## src/rtl/mm_pkg.sv

```systemverilog
// mm_pkg: shared constants for the UART matrix-multiply sequencer.
//   - 3-bit state encodings (also visible on the debug "state" output)
//   - default frame-start and error-reply bytes
//   - mm_addr_w(): element-address width for a MAX_N x MAX_N matrix
package mm_pkg;

  localparam logic [2:0] ST_IDLE    = 3'd0;
  localparam logic [2:0] ST_SIZE    = 3'd1;
  localparam logic [2:0] ST_RECV_A  = 3'd2;
  localparam logic [2:0] ST_RECV_B  = 3'd3;
  localparam logic [2:0] ST_START   = 3'd4;
  localparam logic [2:0] ST_COMPUTE = 3'd5;
  localparam logic [2:0] ST_SEND    = 3'd6;
  localparam logic [2:0] ST_ERR     = 3'd7;

  localparam logic [7:0] SYNC_BYTE_DEF = 8'hA5;
  localparam logic [7:0] ERR_BYTE_DEF  = 8'hEE;

  // Width of a row-major element index for up to max_n*max_n elements.
  function automatic int mm_addr_w(input int max_n);
    return $clog2(max_n * max_n);
  endfunction

endpackage

```

## src/rtl/mm_byte_counter.sv

```systemverilog
// mm_byte_counter: up-counter that wraps to zero after reaching a run-time
// limit. Used for the element index (rx writes and tx reads) and for the byte
// index inside a transmitted result word.
// Ports:
//   clk, rst_n  clock, asynchronous active-low reset
//   clr_i       synchronous clear (wins over inc_i)
//   inc_i       advance by one; wraps to 0 when count_o == limit_i
//   limit_i     last value of the count sequence
//   count_o     current count
//   last_o      count_o == limit_i (combinational)
module mm_byte_counter #(
  parameter int W = 4
) (
  input  logic         clk,
  input  logic         rst_n,
  input  logic         clr_i,
  input  logic         inc_i,
  input  logic [W-1:0] limit_i,
  output logic [W-1:0] count_o,
  output logic         last_o
);

  logic [W-1:0] count_q;
  logic [W-1:0] count_d;

  assign last_o  = (count_q == limit_i);
  assign count_o = count_q;

  always_comb begin
    count_d = count_q;
    if (clr_i) begin
      count_d = '0;
    end else if (inc_i) begin
      count_d = last_o ? '0 : count_q + W'(1);
    end
  end

  always_ff @(posedge clk or negedge rst_n) begin
    if (!rst_n) begin
      count_q <= '0;
    end else begin
      count_q <= count_d;
    end
  end

endmodule

```

## src/rtl/mm_seq_controller.sv

```systemverilog
// mm_seq_controller: frames the host byte stream (SYNC, size N, N*N bytes of
// A, N*N bytes of B) into A/B RAM writes, pulses the multiplier, then streams
// the N*N results back RES_BYTES bytes per element, MSB first. A bad size byte
// or an inter-byte timeout inside a frame produces a single error reply.
//
// Handshakes:
//   rx_valid is a one-cycle strobe; a byte is consumed in the cycle it is
//   strobed if rx_enable is high, otherwise it is silently dropped.
//   tx_start is a one-cycle strobe issued only when tx_ready is high and no
//   strobe was issued the previous cycle, because tx_ready only falls one
//   cycle after the transmitter accepts a byte.
//
// Ports:
//   clk, rst_n              clock, asynchronous active-low reset
//   rx_valid, rx_data       received byte strobe and data
//   rx_enable               controller accepts bytes (IDLE/SIZE/RECV_A/RECV_B)
//   tx_ready                transmitter idle
//   tx_start, tx_err        send strobe; tx_err selects ERR_BYTE
//   tx_byte_sel             byte of result word to send (0 = MSB)
//   res_addr                result RAM read address
//   wr_en_a, wr_en_b        write rx_data into A/B RAM at wr_addr
//   wr_addr                 row-major element index of the current A/B byte
//   mult_start, mult_done   multiplier start pulse / completion
//   matrix_size             latched N
//   state                   FSM state (debug)
//   error                   sticky error flag, cleared by the next SYNC byte
module mm_seq_controller
  import mm_pkg::*;
#(
  parameter int         MAX_N     = 8,
  parameter int         RES_BYTES = 2,
  parameter logic [7:0] SYNC_BYTE = SYNC_BYTE_DEF,
  parameter logic [7:0] ERR_BYTE  = ERR_BYTE_DEF,
  parameter int         TIMEOUT   = 1_000_000
) (
  input  logic                          clk,
  input  logic                          rst_n,
  input  logic                          rx_valid,
  input  logic [7:0]                    rx_data,
  output logic                          rx_enable,
  input  logic                          tx_ready,
  output logic                          tx_start,
  output logic                          tx_err,
  output logic [1:0]                    tx_byte_sel,
  output logic [mm_addr_w(MAX_N)-1:0]   res_addr,
  output logic                          wr_en_a,
  output logic                          wr_en_b,
  output logic [mm_addr_w(MAX_N)-1:0]   wr_addr,
  output logic                          mult_start,
  input  logic                          mult_done,
  output logic [3:0]                    matrix_size,
  output logic [2:0]                    state,
  output logic                          error
);

  localparam int         AW     = mm_addr_w(MAX_N);
  localparam int         BW     = (RES_BYTES > 1) ? $clog2(RES_BYTES) : 1;
  localparam int         TW     = $clog2(TIMEOUT);
  localparam logic [3:0] MAX_N4 = 4'(MAX_N);

  // Elaboration-time guard on the parameter set; the error reply byte must be
  // distinguishable from the frame-start byte on the host side.
  if (MAX_N < 2 || MAX_N > 15 || RES_BYTES < 1 || RES_BYTES > 4 ||
      TIMEOUT < 2 || SYNC_BYTE == ERR_BYTE) begin : g_param_check
    $error("mm_seq_controller: illegal parameter set");
  end

  logic [2:0]    state_q, state_d;
  logic [3:0]    n_q, n_d;
  logic          error_q, error_d;
  logic [TW-1:0] tmo_q, tmo_d;
  logic          tx_pend_q;

  logic          tmo_run;
  logic          tmo_hit;
  logic          size_ok;
  logic          cnt_clr;
  logic          elem_inc;
  logic          bsel_inc;
  logic [7:0]    nn;
  logic [AW-1:0] elem_limit;
  logic [AW-1:0] elem;
  logic          elem_last;
  logic [BW-1:0] bsel;
  logic          bsel_last;

  // N*N-1 fits AW bits for every legal N, so the cast drops only zeros.
  assign nn         = {4'b0, n_q} * {4'b0, n_q};
  assign elem_limit = AW'(nn - 8'd1);

  assign size_ok = (rx_data[7:4] == 4'd0) && (rx_data[3:0] >= 4'd2) &&
                   (rx_data[3:0] <= MAX_N4);
  assign tmo_hit = (tmo_q == TW'(TIMEOUT - 1));

  // Both counters restart on every state change, so each phase (RECV_A,
  // RECV_B, SEND) begins at element 0 / byte 0.
  assign cnt_clr = (state_d != state_q);

  mm_byte_counter #(.W(AW)) u_elem_cnt (
    .clk     (clk),
    .rst_n   (rst_n),
    .clr_i   (cnt_clr),
    .inc_i   (elem_inc),
    .limit_i (elem_limit),
    .count_o (elem),
    .last_o  (elem_last)
  );

  mm_byte_counter #(.W(BW)) u_bsel_cnt (
    .clk     (clk),
    .rst_n   (rst_n),
    .clr_i   (cnt_clr),
    .inc_i   (bsel_inc),
    .limit_i (BW'(RES_BYTES - 1)),
    .count_o (bsel),
    .last_o  (bsel_last)
  );

  always_comb begin
    state_d    = state_q;
    n_d        = n_q;
    error_d    = error_q;
    tmo_run    = 1'b0;
    elem_inc   = 1'b0;
    bsel_inc   = 1'b0;
    rx_enable  = 1'b0;
    wr_en_a    = 1'b0;
    wr_en_b    = 1'b0;
    mult_start = 1'b0;
    tx_start   = 1'b0;
    tx_err     = 1'b0;

    case (state_q)
      ST_IDLE: begin
        rx_enable = 1'b1;
        if (rx_valid && rx_data == SYNC_BYTE) begin
          state_d = ST_SIZE;
          error_d = 1'b0;
        end
      end
      ST_SIZE: begin
        rx_enable = 1'b1;
        tmo_run   = 1'b1;
        if (rx_valid) begin
          if (size_ok) begin
            n_d     = rx_data[3:0];
            state_d = ST_RECV_A;
          end else begin
            state_d = ST_ERR;
          end
        end else if (tmo_hit) begin
          state_d = ST_ERR;
        end
      end
      ST_RECV_A: begin
        rx_enable = 1'b1;
        tmo_run   = 1'b1;
        if (rx_valid) begin
          wr_en_a  = 1'b1;
          elem_inc = 1'b1;
          if (elem_last) state_d = ST_RECV_B;
        end else if (tmo_hit) begin
          state_d = ST_ERR;
        end
      end
      ST_RECV_B: begin
        rx_enable = 1'b1;
        tmo_run   = 1'b1;
        if (rx_valid) begin
          wr_en_b  = 1'b1;
          elem_inc = 1'b1;
          if (elem_last) state_d = ST_START;
        end else if (tmo_hit) begin
          state_d = ST_ERR;
        end
      end
      ST_START: begin
        mult_start = 1'b1;
        state_d    = ST_COMPUTE;
      end
      ST_COMPUTE: begin
        if (mult_done) state_d = ST_SEND;
      end
      ST_SEND: begin
        if (tx_ready && !tx_pend_q) begin
          tx_start = 1'b1;
          bsel_inc = 1'b1;
          if (bsel_last) begin
            elem_inc = 1'b1;
            if (elem_last) state_d = ST_IDLE;
          end
        end
      end
      ST_ERR: begin
        if (tx_ready && !tx_pend_q) begin
          tx_start = 1'b1;
          tx_err   = 1'b1;
          state_d  = ST_IDLE;
        end
      end
      default: state_d = ST_IDLE;
    endcase

    if (state_d == ST_ERR && state_q != ST_ERR) error_d = 1'b1;

    // A byte arriving in the expiry cycle is taken and restarts the count.
    if (!tmo_run || rx_valid || state_d != state_q) begin
      tmo_d = '0;
    end else begin
      tmo_d = tmo_q + TW'(1);
    end
  end

  always_ff @(posedge clk or negedge rst_n) begin
    if (!rst_n) begin
      state_q   <= ST_IDLE;
      n_q       <= 4'd0;
      error_q   <= 1'b0;
      tmo_q     <= '0;
      tx_pend_q <= 1'b0;
    end else begin
      state_q   <= state_d;
      n_q       <= n_d;
      error_q   <= error_d;
      tmo_q     <= tmo_d;
      tx_pend_q <= tx_start;
    end
  end

  assign res_addr    = elem;
  assign wr_addr     = elem;
  assign tx_byte_sel = 2'(bsel);
  assign matrix_size = n_q;
  assign state       = state_q;
  assign error       = error_q;

endmodule

```

## config.mk

```make
export PLATFORM = ihp-sg13g2
export DESIGN_NAME = mm_seq_controller
export DESIGN_NICKNAME = d
export VERILOG_FILES = /design/src/rtl/mm_pkg.sv /design/src/rtl/mm_byte_counter.sv /design/src/rtl/mm_seq_controller.sv
export SDC_FILE = /design/constraint.sdc
export NUM_CORES = 1
export LEC_CHECK = 0
export ABC_AREA = 1
export BUFFER_PORTS_ARGS = -buffer_cell sg13g2_buf_1
export CORE_UTILIZATION = 45
export DETAILED_ROUTE_END_ITERATION = 10
export PLACE_DENSITY = 0.69
export SETUP_SLACK_MARGIN = 0.5
export SLEW_MARGIN = 20
export SYNTH_ARGS = -nofsm -noshare
export SYNTH_HDL_FRONTEND = slang
export SYNTH_HIERARCHICAL = 1
export SYNTH_SLANG_ARGS = --single-unit
```

## constraint.sdc

```tcl
create_clock -name clk -period 1.85 [get_ports clk]
set_input_delay 0.37 -clock clk [delete_from_list [all_inputs] [get_ports clk]]
set_output_delay 0.37 -clock clk [all_outputs]
set_load 0.02 [all_outputs]
```

---- Yosys cells after proc, flatten, opt, wreduce, memory -nomap -nowiden ----
Index checks and enable logic that the tools add are counted.
cells by class
  equal/unequal tests ..................... 13
  reduce and logical (&&, ||, !) cells .... 21
  add/sub/neg operators ................... 4
  $lt $le $gt $ge ......................... 2
  multiply operators ...................... 1
  mux-type cells .......................... 37
operator list
  cell                   count
  $mux 3                 13
  $pmux 3 s8             1
  $add 20x1->20 const B  1
  $eq 20x20->1 const B   1
  $mux 20                1
  $mux 1                 18
  $mux 6                 3
  $eq 3x3->1 const B     5
  $eq 8x8->1 const B     1
  $reduce_bool 2->1      4
  $add 6x1->6 const B    1
  $eq 3x2->1 const B     2
  $eq 6x6->1             1
  $mul 4x4->6            1
  $sub 6x1->6 const B    1
  $logic_and 1x1->1      5
  $ge 4x2->1 const B     1
  $le 4x4->1 const B     1
  $logic_not 4->1        1
  $reduce_or 2->1        2
  $reduce_or 4->1        1
  $eq 3x1->1 const B     1
  $logic_not 3->1        1
  $ne 3x3->1             1
  other kinds (8)        10
storage, ports and cells
  register bits after elaboration ......... 36
  input bits .............................. 13
  output and inout bits ................... 28

---- Longest topological paths before layout ----
Gate-level depths: netlist of the first run.
  word-level depth ........................ 11
  gate-level depth with buffers ........... 20
  mapped depth without buffers ............ 20

---- By module ----
The synthesis of the first run kept the hierarchy.
by module, submodules not included
  module                        area an instance (um2)  instances  cells each
  mm_seq_controller             2970.1                  1          216
  mm_byte_counter (u_elem_cnt)  745.7                   1          51
  mm_byte_counter (u_bsel_cnt)  112.5                   1          8

---- Worst setup path before layout of the first run ----
OpenSTA, ideal clock, no wires.
  path kind ............................... reg-to-reg
  start ................................... register n_q[1] (netlist: matrix_size[1])
  end ..................................... register tmo_q[10]
  setup time .............................. 130 ps
  data arrival time ....................... 1923 ps
  buffers on the path ..................... 1
  stages on the path, launching flop included .. 20
  data required time ...................... 1720 ps
  path slack .............................. -203 ps
  cells stage by stage .................... dfrbpq_1 > nor2_1 > nor2_1 > a22oi_1 > nor2b_1 > nor3_2 > nand2_2 > inv_1 > nand2_1 > inv_1 > nor2_1 > nor4_1 > and3_1 > nand2_1 > a21oi_1 > nand2_1 > nor2b_2 > inv_1 > buf_2 > nor3_1
on the way
  longest elaborated chain between the ends .. 10
  elaborated cells on any way between the ends .. 14
ends and longest elaborated chain
  item                    RTL line                  source
  start, declared         mm_seq_controller.sv:69   logic [3:0] n_q, n_d;
  start signal, assigned  mm_seq_controller.sv:223  n_q <= n_d;
  $mul 4x4->6 *           mm_seq_controller.sv:88   assign nn = {4'b0, n_q} * {4'b0, n_q};
  $sub 6x1->6 *           mm_seq_controller.sv:89   assign elem_limit = AW'(nn - 8'd1);
  net elem_limit[2]       mm_seq_controller.sv:81   logic [AW-1:0] elem_limit;
  $eq 6x6->1 *            mm_byte_counter.sv:26     assign last_o = (count_q == limit_i);
  net elem_last           mm_seq_controller.sv:83   logic elem_last;
  $mux 3                  mm_seq_controller.sv:190  if (elem_last) state_d = ST_IDLE;
  $mux 3                  mm_seq_controller.sv:188  if (bsel_last) begin
  $mux 3                  mm_seq_controller.sv:185  if (tx_ready && !tx_pend_q) begin
  $pmux 3 s8 *            mm_seq_controller.sv:133  case (state_q)
  net state_d[0]          mm_seq_controller.sv:68   logic [2:0] state_q, state_d;
  $ne 3x3->1 *            -
  net cnt_clr             mm_seq_controller.sv:77   logic cnt_clr;
  $logic_or 1x1->1 *      mm_seq_controller.sv:207  if (!tmo_run || rx_valid || state_d != state_q) begin
  $mux 20 *               mm_seq_controller.sv:207
  net tmo_d[10]           mm_seq_controller.sv:71   logic [TW-1:0] tmo_q, tmo_d;
  end signal, assigned    mm_seq_controller.sv:225  tmo_q <= tmo_d;
  end, declared           mm_seq_controller.sv:71
The timed path passes the listed nets; every way through them passes the cells marked *.
A chain may end at the register's enable or synchronous reset.

---- Worst setup path after layout of the first run ----
  start ................................... register n_q[0] (netlist: matrix_size[0])
  end ..................................... register state_q[0] (netlist: state[0])
on the way
  longest elaborated chain between the ends .. 7
  elaborated cells on any way between the ends .. 11
ends and longest elaborated chain
  item                  RTL line                  source
  $mul 4x4->6 *         mm_seq_controller.sv:88
  $sub 6x1->6 *         mm_seq_controller.sv:89
  net elem_limit[2]     mm_seq_controller.sv:81
  $eq 6x6->1 *          mm_byte_counter.sv:26
  net elem_last         mm_seq_controller.sv:83
  $mux 3                mm_seq_controller.sv:190
  $mux 3                mm_seq_controller.sv:188
  $mux 3                mm_seq_controller.sv:185
  $pmux 3 s8 *          mm_seq_controller.sv:133
  net state_d[0]        mm_seq_controller.sv:68
  end signal, assigned  mm_seq_controller.sv:222  state_q <= state_d;
  end, declared         mm_seq_controller.sv:68
Marked as above.

==> key figures, run 1 <==
Die
  – Well Taps: 0
  – Die span in x: 127 um
  – Core footprint: 8320 sq um
  – I/O pin cnt: 41
  – Rows: 24
  – Die ar.: 16,200 sq um
  – Initial Util: 46.0%
  – Die H: 127 um

STA
  – Worst rel slew slack: 87.9%
  – Slew Limit Fails: 0
  – Setup WS post-layout: -165 ps
  – Max Fclk: 496 MHz
  – RSZ-0062 raised after global routing: yes
  – Final Cycle Share: 109%
  – Post-route minimum period: 2020 ps
  – Setup violators final: 27
  – Max-fanout violation count: 0
  – Clock Skew: 4.97 ps
  – Slew @ Worst Pin: 304 ps
  – Final Hold Viols: 0

Worst setup path
  – Setup crit start: matrix_size[0]
  – Critical path class: reg2reg
  – Top Family by Delay on Critical Path: simple AND/OR/NAND/NOR gates
  – Worst Setup EP: state[0]
  – Slowest Stage Delay on Critical Path: 210 ps
  – Worst-path cell chain: nor2_2 > nor2_2 > a22oi_1 > xor2_1 > nor3_2 > nand2_2 > inv_4 > nand2_2 > inv_2 > nor2_2 > nor4_2 > and3_1 > nand2_2 > buf_1 > buf_1 > buf_1 > buf_1 > buf_1 > buf_1 > buf_1 > buf_1 > buf_1
  – Crit path buf inv count: 11
  – CP endpoint kind: flop
  – Worst path slowest cell: dfrbpq_2
  – Most frequent CP cell: buf_1
  – CP max FO: 6
  – Levels on crit path: 22
  – R2r setup slk: -170 ps
  – Worst setup SP type: flop
  – CP arrival: 2130 ps
  – Reg-to-Reg End: state[0]
  – Worst path required time: 1960 ps
  – Worst r2r src: matrix_size[0]
  – Reg2Reg Depth: 22

Logic synthesis
  – Cell taking the most area after synthesis: dfrbpq_1
  – Register area share after synthesis: 46.1%
  – Top cells by area, synth: dfrbpq_1, nor2_1, nand2_1
  – Post-synth top area share: 46.1%
  – Synth Cell Area: 3830 sq um
  – YS warnings: 5
  – Main synth FF type: dfrbpq_1
  – Syn Inst Count: 275
  – Seq cells post-synth: 36
  – Synth cell types: 31
  – Post-Syn Area per Cell: 13.9 sq um

Drt
  – Drt drc: 0
  – Drt initial violations: 146
  – Routed length per placed instance: 19.8 um
  – DR WL Metal3: 2950 um
  – Vias per cell: 5.28
  – TritonRoute pass-1 iters: 4
  – Overall routed net length: 7650 um
  – Post-DRT Antenna Nets: 0
  – Wl on Metal2: 4500 um
  – Wire length on Metal4: 166 um
  – Via count: 2,038

Final layout
  – Ratio of cells with drive above 1 in the final layout: 26.7%
  – Layout area overhead: 35.9%
  – Finished Cell Area: 5200 sq um
  – N_diodes: 0
  – Core Util, Final: 62.6%
  – NumNets Final: 394

Outcome
  – Status: finished with violations
  – Failing checks: negative setup slack

GRT
  – Pin count of the biggest net entering global routing: 9
  – Initial antenna violation count: 0
  – First-pass GRT wire length: 11,600 um
  – GRT Total Usage: 6.44%
  – GR Overflow Total: 0
  – Vias in the first global route: 2,011

Clock network
  – Clock Tree Root: buf_4
  – Clock Sink Count: 36
  – Inserted Clock Buffers: 9
  – Worst-Skew Late Latency: 220 ps
  – Post-CTS Hold Fix Bufs: 0
  – Worst-path clk slew: 40 ps
  – Max clock buf depth: 2
  – CTS tree: built
  – Max H-tree Level: 3

Flow run
  – Max_cap viols: 0

Power
  – Overall power: 2.79 mW
  – Pwr/cell area: 537 nW/um^2
  – Worst vdd ir: 5770 uV
  – Pleak: 220 nW

Placed design
  – Gpl congestion: 0.482
  – DP HPWL: 5180 um
  – Placed cell area: 4360 sq um
  – Port Buffers: 39

Min path
  – HP Class: reg2reg
how the worst min path moves through the flow:
stage | end | startpoint | slack, ps | depth (start not counted)
after detailed placement | tmo_q[0] | tmo_q[0] | 290 | 1
after global routing | tmo_q[0] | tmo_q[0] | 320 | 1
after CTS | tmo_q[0] | tmo_q[0] | 300 | 1
after global placement | tmo_q[0] | tmo_q[0] | 280 | 1
after floorplan | tmo_q[0] | tmo_q[0] | 260 | 1
final | tmo_q[0] | tmo_q[0] | 300 | 1
cell type report:
type	instances	area, sq um
multi-input combinational	189	1970
clock inverter	4	21.8
inverter	38	250
fill	455	3110
sequential	36	1780
clock buffer	12	152
timing repair buffer	104	1010
tie	3	21.8
through the flow:
step	hold slack, ps	worst slack (ps)	std cells	TNS, ps
2_1_floorplan	263	47.2	276	0
3_3_place_gp	277	14.7	323	0
3_5_place_dp	288	-41.9	323	-169
4_1_cts	300	2.13	376	0
5_1_grt	319	-331	386	-7610
6_report	300	-165	386	-2790
layer usage:
metal   vias up  global-route usage, %  part of all wire (%)
Metal4        6                      0                   2.2
Metal2      869                   17.8                    59
Metal3       37                   9.06                    39
Metal1     1126                      -                     -
Metal5        -                      0                  0.47
where the power goes:
| part | total [mW] | switching (mW) | internal (mW) |
|---|---|---|---|
| sequential | 1.26 | 0.0794 | 1.18 |
| clock | 0.393 | 0.190 | 0.203 |
| combinational | 1.14 | 0.644 | 0.499 |
| total | 2.79 | 0.914 | 1.88 |
synthesized netlist by cell type, types with 4 or more instances:
master    number
dfrbpq_1      36
nand4_1        7
a21oi_1       10
o21ai_1        7
inv_1         35
xnor2_1        9
and2_1         4
nand2_2        6
buf_1          9
nor2_1        42
nor3_2         6
nor3_1        22
nand2_1       36
nand3_1       14
nor2b_1        4
cells by family after synthesis:
logic type	share of synthesized area [%]
other	0.379
buffers and inverters	7.77
AOI/OAI and AO/OA	5.26
xor gates and xnor gates	4.17
DFF	46.1
and+or+nand+nor	36.4
cell usage in the layout (no fill, tap or decap), drive strengths merged, types with 4 or more instances in the layout:
cell type    n
xnor2        9
a21oi       11
and2         4
nand4        7
nor2        45
nand2       42
buf        116
inv         42
nand3       14
nor2b        7
o21ai        7
dfrbpq      36
nor3        28
sequential cells by signal, indices dropped and copies added (netlist names):
signal / flops
error: 1
matrix_size: 4
state: 3
tmo_q: 20
tx_pend_q: 1
u_bsel_cnt/count_o: 1
u_elem_cnt/count_o: 6
worst register-to-register path: stages, from the launching register on:
cell and delay [ps]:
dfrbpq_2 210, nor2_2 60, nor2_2 80, a22oi_1 90, xor2_1 120, nor3_2 130
nand2_2 110, inv_4 40, nand2_2 60, inv_2 40, nor2_2 50, nor4_2 90
and3_1 140, nand2_2 60, buf_1 80, buf_1 70, buf_1 70, buf_1 70
buf_1 70, buf_1 60, buf_1 80, buf_1 70, buf_1 60
what timing repair did:
| item | CTS | global route |
|---|---|---|
| pin swaps | 6 | 12 |
| setup endpoints to repair | 31 | 34 |
| setup buffers | 37 | 10 |
| hold endpoints to repair | 0 | 0 |
| resized for setup | 22 | 32 |
Note: power is estimated with default switching activity, not from simulation.
==> run 2, diff against run 1 <==
--- a/config.mk
+++ b/config.mk
@@ -7,10 +7,11 @@
 export LEC_CHECK = 0
 export ABC_AREA = 1
 export BUFFER_PORTS_ARGS = -buffer_cell sg13g2_buf_1
-export CORE_UTILIZATION = 45
+export CELL_PAD_IN_SITES_DETAIL_PLACEMENT = 0
+export CELL_PAD_IN_SITES_GLOBAL_PLACEMENT = 1
+export CORE_UTILIZATION = 39
 export DETAILED_ROUTE_END_ITERATION = 10
-export PLACE_DENSITY = 0.69
-export SETUP_SLACK_MARGIN = 0.5
+export PLACE_DENSITY = 0.76
 export SLEW_MARGIN = 20
 export SYNTH_ARGS = -nofsm -noshare
 export SYNTH_HDL_FRONTEND = slang
==> run 2 against run 1 <==
Net effect: the flow still finishes with violations (negative setup slack); hold slack got worse by 16 ps; final area fell by 7.9%; die area rose by 11%; global-route usage fell by 0.48 points; sequential power barely moved; core utilization fell by 11 points; critical path depth fell by 3; critical path type unchanged; highest routed layer is now Metal4.
==> key figures, run 2 (synthesis gave the netlist of run 1 again) <==
Worst setup path
  – R2r setup slk: -80 ps
  – Worst Setup EP: u_elem_cnt/count_o[5]
  – CP arrival: 2030 ps
  – Reg2Reg Depth: 19
  – CP max FO: 5
  – Worst r2r src: matrix_size[0]
  – Setup crit start: matrix_size[0]
  – Worst path slowest cell: dfrbpq_2
  – Slowest Stage Delay on Critical Path: 210 ps
  – Reg-to-Reg End: u_elem_cnt/count_o[5]
  – Critical path class: reg2reg
  – Worst path required time: 1950 ps
  – CP endpoint kind: flop
  – Worst-path cell chain: buf_1 > nand2_1 > a22oi_1 > xor2_1 > nor3_2 > nand2_2 > inv_4 > nand2_2 > inv_1 > nor2_2 > nor4_2 > and3_1 > nand2_2 > a21oi_2 > nand2_2 > nor2_2 > nor3_2 > xnor2_1 > a21oi_1
  – Most frequent CP cell: nand2_2
  – Worst setup SP type: flop

GRT
  – First-pass GRT wire length: 12,000 um
  – Pin count of the biggest net entering global routing: 9
  – GR Overflow Total: 0
  – Initial antenna violation count: 0
  – Vias in the first global route: 2,030
  – GRT Total Usage: 5.96%

Clock network
  – Max H-tree Level: 3
  – Clock Sink Count: 36
  – Worst-Skew Late Latency: 230 ps
  – Clock Tree Root: buf_4
  – Max clock buf depth: 2
  – Worst-path clk slew: 40 ps
  – Inserted Clock Buffers: 9
  – CTS tree: built

STA
  – Final Hold Viols: 0
  – Max Fclk: 517 MHz
  – Clock Skew: 9.99 ps
  – RSZ-0062 raised after global routing: yes
  – Post-route minimum period: 1930 ps
  – Slew Limit Fails: 0
  – Hold WS: 284 ps
  – Final Cycle Share: 105%
  – Worst rel slew slack: 87.4%
  – Max-fanout violation count: 0
  – Setup WS post-layout: -83.5 ps
  – Slew @ Worst Pin: 316 ps
  – Setup violators final: 27

Min path
  – HP Class: reg2reg

Placed design
  – DP HPWL: 5530 um
  – Placed Cells: 333
  – Port Buffers: 39
  – Gpl congestion: 0.480

Power
  – Switching share of power: 32.0%
  – Sequential power share: 48.1%
  – Gate power share: 36.5%
  – Worst vdd ir: 5340 uV
  – Switching power: 819 uW
  – Pleak: 289 nW
  – Int Power: 1.74 mW
  – Clock Power Share: 15.4%
  – Pwr/cell area: 534 nW/um^2

Die
  – Die H: 134 um
  – Die ar.: 18,000 sq um
  – Well Taps: 0
  – Core footprint: 9300 sq um
  – Initial Util: 41.2%
  – I/O pin cnt: 41
  – Die span in x: 134 um
  – Rows: 25

Final layout
  – Core Util, Final: 51.6%
  – Largest register FFs: 20
  – Commonest non-fill, non-tap cell in the layout: buf_1
  – Ratio of cells with drive above 1 in the final layout: 22.2%
  – Final cell count without fillers: 360
  – Biggest register: tmo_q
  – N_diodes: 0
  – Commonest non-fill, non-tap cells in the layout: buf_1, nor2_1, inv_1
  – Layout area overhead: 25.2%
  – NumNets Final: 368

Flow run
  – Max_cap viols: 0

Drt
  – Drt drc: 0
  – Routed length per placed instance: 20.3 um
  – Wire length on Metal4: 147 um
  – Wl on Metal2: 4160 um
  – Post-DRT Antenna Nets: 0
  – Drt initial violations: 119
  – Vias per cell: 5.42
  – TritonRoute pass-1 iters: 4
  – Overall routed net length: 7320 um
  – DR WL Metal3: 3010 um
  – Via count: 1,950

Outcome
  – Failing checks: negative setup slack
  – Status: finished with violations
[run 2: worst min path at each step]
stage | start | end | slack, ps | cells past startpoint
2_1_floorplan | tmo_q[0] | tmo_q[0] | 260 | 1
3_3_place_gp | tmo_q[0] | tmo_q[0] | 270 | 1
3_5_place_dp | tmo_q[0] | tmo_q[0] | 280 | 1
4_1_cts | tmo_q[0] | tmo_q[0] | 290 | 1
5_1_grt | tmo_q[0] | tmo_q[0] | 310 | 1
6_report | tmo_q[0] | tmo_q[0] | 280 | 1
[run 2: worst max-delay path: cells and delay by family (launching register included)]
family / cells / cell delay, ps
xor+xnor: 2 / 200
compound gates: 3 / 260
buf+inv: 3 / 170
flops: 1 / 210
simple gates: 11 / 980
[run 2: power groups by stage]
stage | clock (mW) | sequential (mW) | combinational (mW)
2_1_floorplan | 0 | 1.28 | 0.494
3_3_place_gp | 0 | 1.25 | 0.799
3_5_place_dp | 0 | 1.25 | 0.798
4_1_cts | 0.406 | 1.23 | 0.915
5_1_grt | 0.440 | 1.24 | 1.03
6_report | 0.394 | 1.23 | 0.934
[run 2: what timing repair did]
item | 4_1_cts | 5_1_grt
pin swaps | 7 | 3
cloned | 0 | 0
hold buffers | 0 | 0
setup endpoints to repair | 24 | 27
resized for setup | 31 | 8
setup buffers | 9 | 2
endpoints found under the hold margin | 0 | 0
[run 2: final cells by class]
| cell class | instances | area [sq um] |
|---|---|---|
| tie | 3 | 21.8 |
| timing repair buffer | 78 | 650 |
| inverter | 38 | 236 |
| sequential | 36 | 1770 |
| multi-input combinational | 189 | 1940 |
| clock buffer | 12 | 152 |
| fill | 600 | 4510 |
| clock inverter | 4 | 21.8 |
[run 2: layer usage]
metal   up-vias  share of wire [%]  GRT usage [%]
Metal1     1070                  -              -
Metal2      850                 57           16.0
Metal3       30                 41           8.71
Metal4        0                2.0              0
Metal5        -                  0              0
[run 2: through the flow]
| step | worst slack [ps] | power, mW | TNS, ps | area, sq um |
|---|---|---|---|---|
| 6_report | -83.5 | 2.56 | -1280 | 4790 |
| 5_1_grt | -265 | 2.71 | -6110 | 4790 |
| 4_1_cts | -46.7 | 2.55 | -391 | 4750 |
| 3_5_place_dp | -73.6 | 2.05 | -877 | 4300 |
| 3_3_place_gp | -30.9 | 2.05 | -97.0 | 4300 |
| 2_1_floorplan | -1.46 | 1.78 | -1.46 | 3870 |
==> run 3, diff against run 2 <==
--- a/config.mk
+++ b/config.mk
@@ -9,6 +9,7 @@
 export BUFFER_PORTS_ARGS = -buffer_cell sg13g2_buf_1
 export CELL_PAD_IN_SITES_DETAIL_PLACEMENT = 0
 export CELL_PAD_IN_SITES_GLOBAL_PLACEMENT = 1
+export CORE_ASPECT_RATIO = 1.25
 export CORE_UTILIZATION = 39
 export DETAILED_ROUTE_END_ITERATION = 10
 export PLACE_DENSITY = 0.76
==> run 3 against run 2 <==
Net effect: the run still ends with negative setup slack unresolved; non-clock buffer count shrank 1; highest routed layer unchanged; largest power group unchanged; sequential power is essentially flat; global-route usage shrank 0.28 points; worst setup slack gained 35 ps; critical path type unchanged; die area grew 0.24%; sequential share of layout area shrank 0.30 points; critical path depth shrank 1; flip-flop and latch count is the same; maximum frequency grew 1.9%; clock power is essentially flat; routed wire length shrank 1.1%; core utilization grew 0.099 points.
==> key figures, run 3 (synthesis gave the netlist of run 1 again) <==
Drt
  – Post-DRT Antenna Nets: 0
  – Overall routed net length: 7240 um
  – TritonRoute pass-1 iters: 4
  – Drt drc: 0
  – Via count: 1,904
  – Routed length per placed instance: 20.2 um
  – Vias per cell: 5.30
  – Drt initial violations: 137

Die
  – Well Taps: 0
  – Core footprint: 9350 sq um
  – Rows: 28
  – Die H: 146 um
  – Die span in x: 124 um
  – I/O pin cnt: 41
  – Die ar.: 18,000 sq um
  – Initial Util: 41.0%

STA
  – Max-fanout violation count: 0
  – Clock Skew: 6.18 ps
  – RSZ-0062 raised after global routing: yes
  – Worst rel slew slack: 89.1%
  – Slew Limit Fails: 0
  – Post-route minimum period: 1900 ps
  – Setup WS post-layout: -48.2 ps
  – Final Hold Viols: 0
  – Final Cycle Share: 103%
  – Slew @ Worst Pin: 274 ps
  – Setup violators final: 24
  – Max Fclk: 527 MHz

Final layout
  – Core Util, Final: 51.6%
  – Final cell count without fillers: 359
  – Layout area overhead: 26.1%
  – Biggest register: tmo_q
  – Commonest non-fill, non-tap cell in the layout: buf_1
  – N_diodes: 0
  – Finished Cell Area: 4830 sq um
  – # fillers: 572
  – Ratio of cells with drive above 1 in the final layout: 24.0%
  – Largest register FFs: 20
  – NumNets Final: 367
  – Commonest non-fill, non-tap cells in the layout: buf_1, nor2_1, inv_1, dfrbpq_1, nand2_1

Clock network
  – Worst-path clk slew: 50 ps
  – Inserted Clock Buffers: 9
  – Clock Sink Count: 36
  – Max clock buf depth: 2
  – Clock Tree Root: buf_4
  – CTS tree: built
  – Post-CTS Hold Fix Bufs: 0
  – Worst-Skew Late Latency: 230 ps
  – Max H-tree Level: 3

Worst setup path
  – Worst path slowest cell: dfrbpq_2
  – CP endpoint kind: flop
  – Worst setup SP type: flop
  – Reg2Reg Depth: 18
  – CP max FO: 6
  – R2r setup slk: -50 ps
  – Critical path class: reg2reg
  – Reg-to-Reg End: u_elem_cnt/count_o[5]
  – Worst-path cell chain: nor2_2 > nor2_2 > a22oi_1 > xor2_1 > nor3_2 > nand2_2 > inv_2 > nand3_1 > a21oi_2 > inv_2 > nor3_2 > nand2b_1 > xnor2_1 > nand2_2 > nor2_2 > nor3_2 > xnor2_1 > a21oi_1
  – CP arrival: 2010 ps
  – Worst r2r src: matrix_size[0]
  – Worst path required time: 1960 ps
  – Slowest Stage Delay on Critical Path: 230 ps

GRT
  – Initial antenna violation count: 0
  – GRT Total Usage: 5.68%
  – GR Overflow Total: 0
  – First-pass GRT wire length: 11,700 um
  – Vias in the first global route: 2,038
  – Pin count of the biggest net entering global routing: 9

Power
  – Gate power share: 37.7%
  – Switching share of power: 32.3%
  – Sequential power share: 47.2%
  – Clock Power Share: 15.1%
  – Pwr/cell area: 542 nW/um^2
  – Pleak: 298 nW
  – Switching power: 844 uW
  – Worst vdd ir: 4230 uV
  – Overall power: 2.62 mW
  – Int Power: 1.77 mW

Outcome
  – Failing checks: negative setup slack
  – Status: finished with violations

Min path
  – Hold path start: tmo_q[0]
  – Hold path cells: 1
  – HP Class: reg2reg
  – Worst hold path endpoint: tmo_q[0]

Placed design
  – Pre-CTS setup slack: -78.3 ps
  – Gpl congestion: 0.490
  – Port Buffers: 39
  – DP HPWL: 5330 um
  – Placed Cells: 332
  – Placed cell area: 4290 sq um

Flow run
  – Max_cap viols: 0
-- run 3: cell count changes in the layout (fill, tap and decap cells not counted), sizes merged --
cell	change
buf	-1
-- run 3: cell type report --
cell class	count	area (sq um)	share of cell area, %
inverters	38	241	5.00
multi-input cells	189	1960	40.6
clock inverters	4	21.8	0.451
clock buffers	12	152	3.16
flip-flops and latches	36	1770	36.6
repair buffers	77	662	13.7
tie cells	3	21.8	0.451
-- run 3: worst max-delay path, delay by kind of cell (launching register included) --
family                 cells  cell delay [ps]
XOR/XNOR                   3              330
AND/OR/NAND/NOR           10              880
flip-flops                 1              230
AO/OA/AOI/OAI              3              250
buffers and inverters      2               90
-- run 3: worst max-delay path by stage --
stage	startpoint	to	depth (start not counted)
floorplan	matrix_size[0]	u_elem_cnt/count_o[5]	20
global placement	matrix_size[1]	tmo_q[17]	19
detailed placement	matrix_size[0]	u_elem_cnt/count_o[5]	20
CTS	matrix_size[1]	u_elem_cnt/count_o[1]	20
global route	matrix_size[0]	u_elem_cnt/count_o[1]	18
finish	matrix_size[0]	u_elem_cnt/count_o[5]	18
-- run 3: timing repair --
| item | in CTS | in global routing |
|---|---|---|
| pin swaps | 12 | 10 |
| endpoints found under the setup margin | 26 | 27 |
| setup buffers | 6 | 5 |
| resized for setup | 9 | 37 |
-- run 3: power by group through the flow --
stage,registers [mW],clock network (mW),logic [mW]
floorplan,1.28,0,0.494
global placement,1.25,0,0.771
detailed placement,1.25,0,0.775
CTS,1.23,0.408,0.826
global route,1.25,0.447,1.08
finish,1.24,0.395,0.985
-- run 3: stage by stage --
| stage | setup TNS [ps] | hold WS [ps] |
|---|---|---|
| 6_report | -525 | 297 |
| 5_1_grt | -5360 | 314 |
| 4_1_cts | -26.5 | 281 |
| 3_5_place_dp | -1210 | 269 |
| 3_3_place_gp | -1.57 | 268 |
| 2_1_floorplan | -1.46 | 256 |
-- run 3: per-layer routing --
layer   up-vias  routed length [um]  global-route usage (%)
Metal4        0                 111                       0
Metal1     1070                   -                       -
Metal5        -                   0                       0
Metal3       22                2740                    8.17
Metal2      812                4380                    15.5
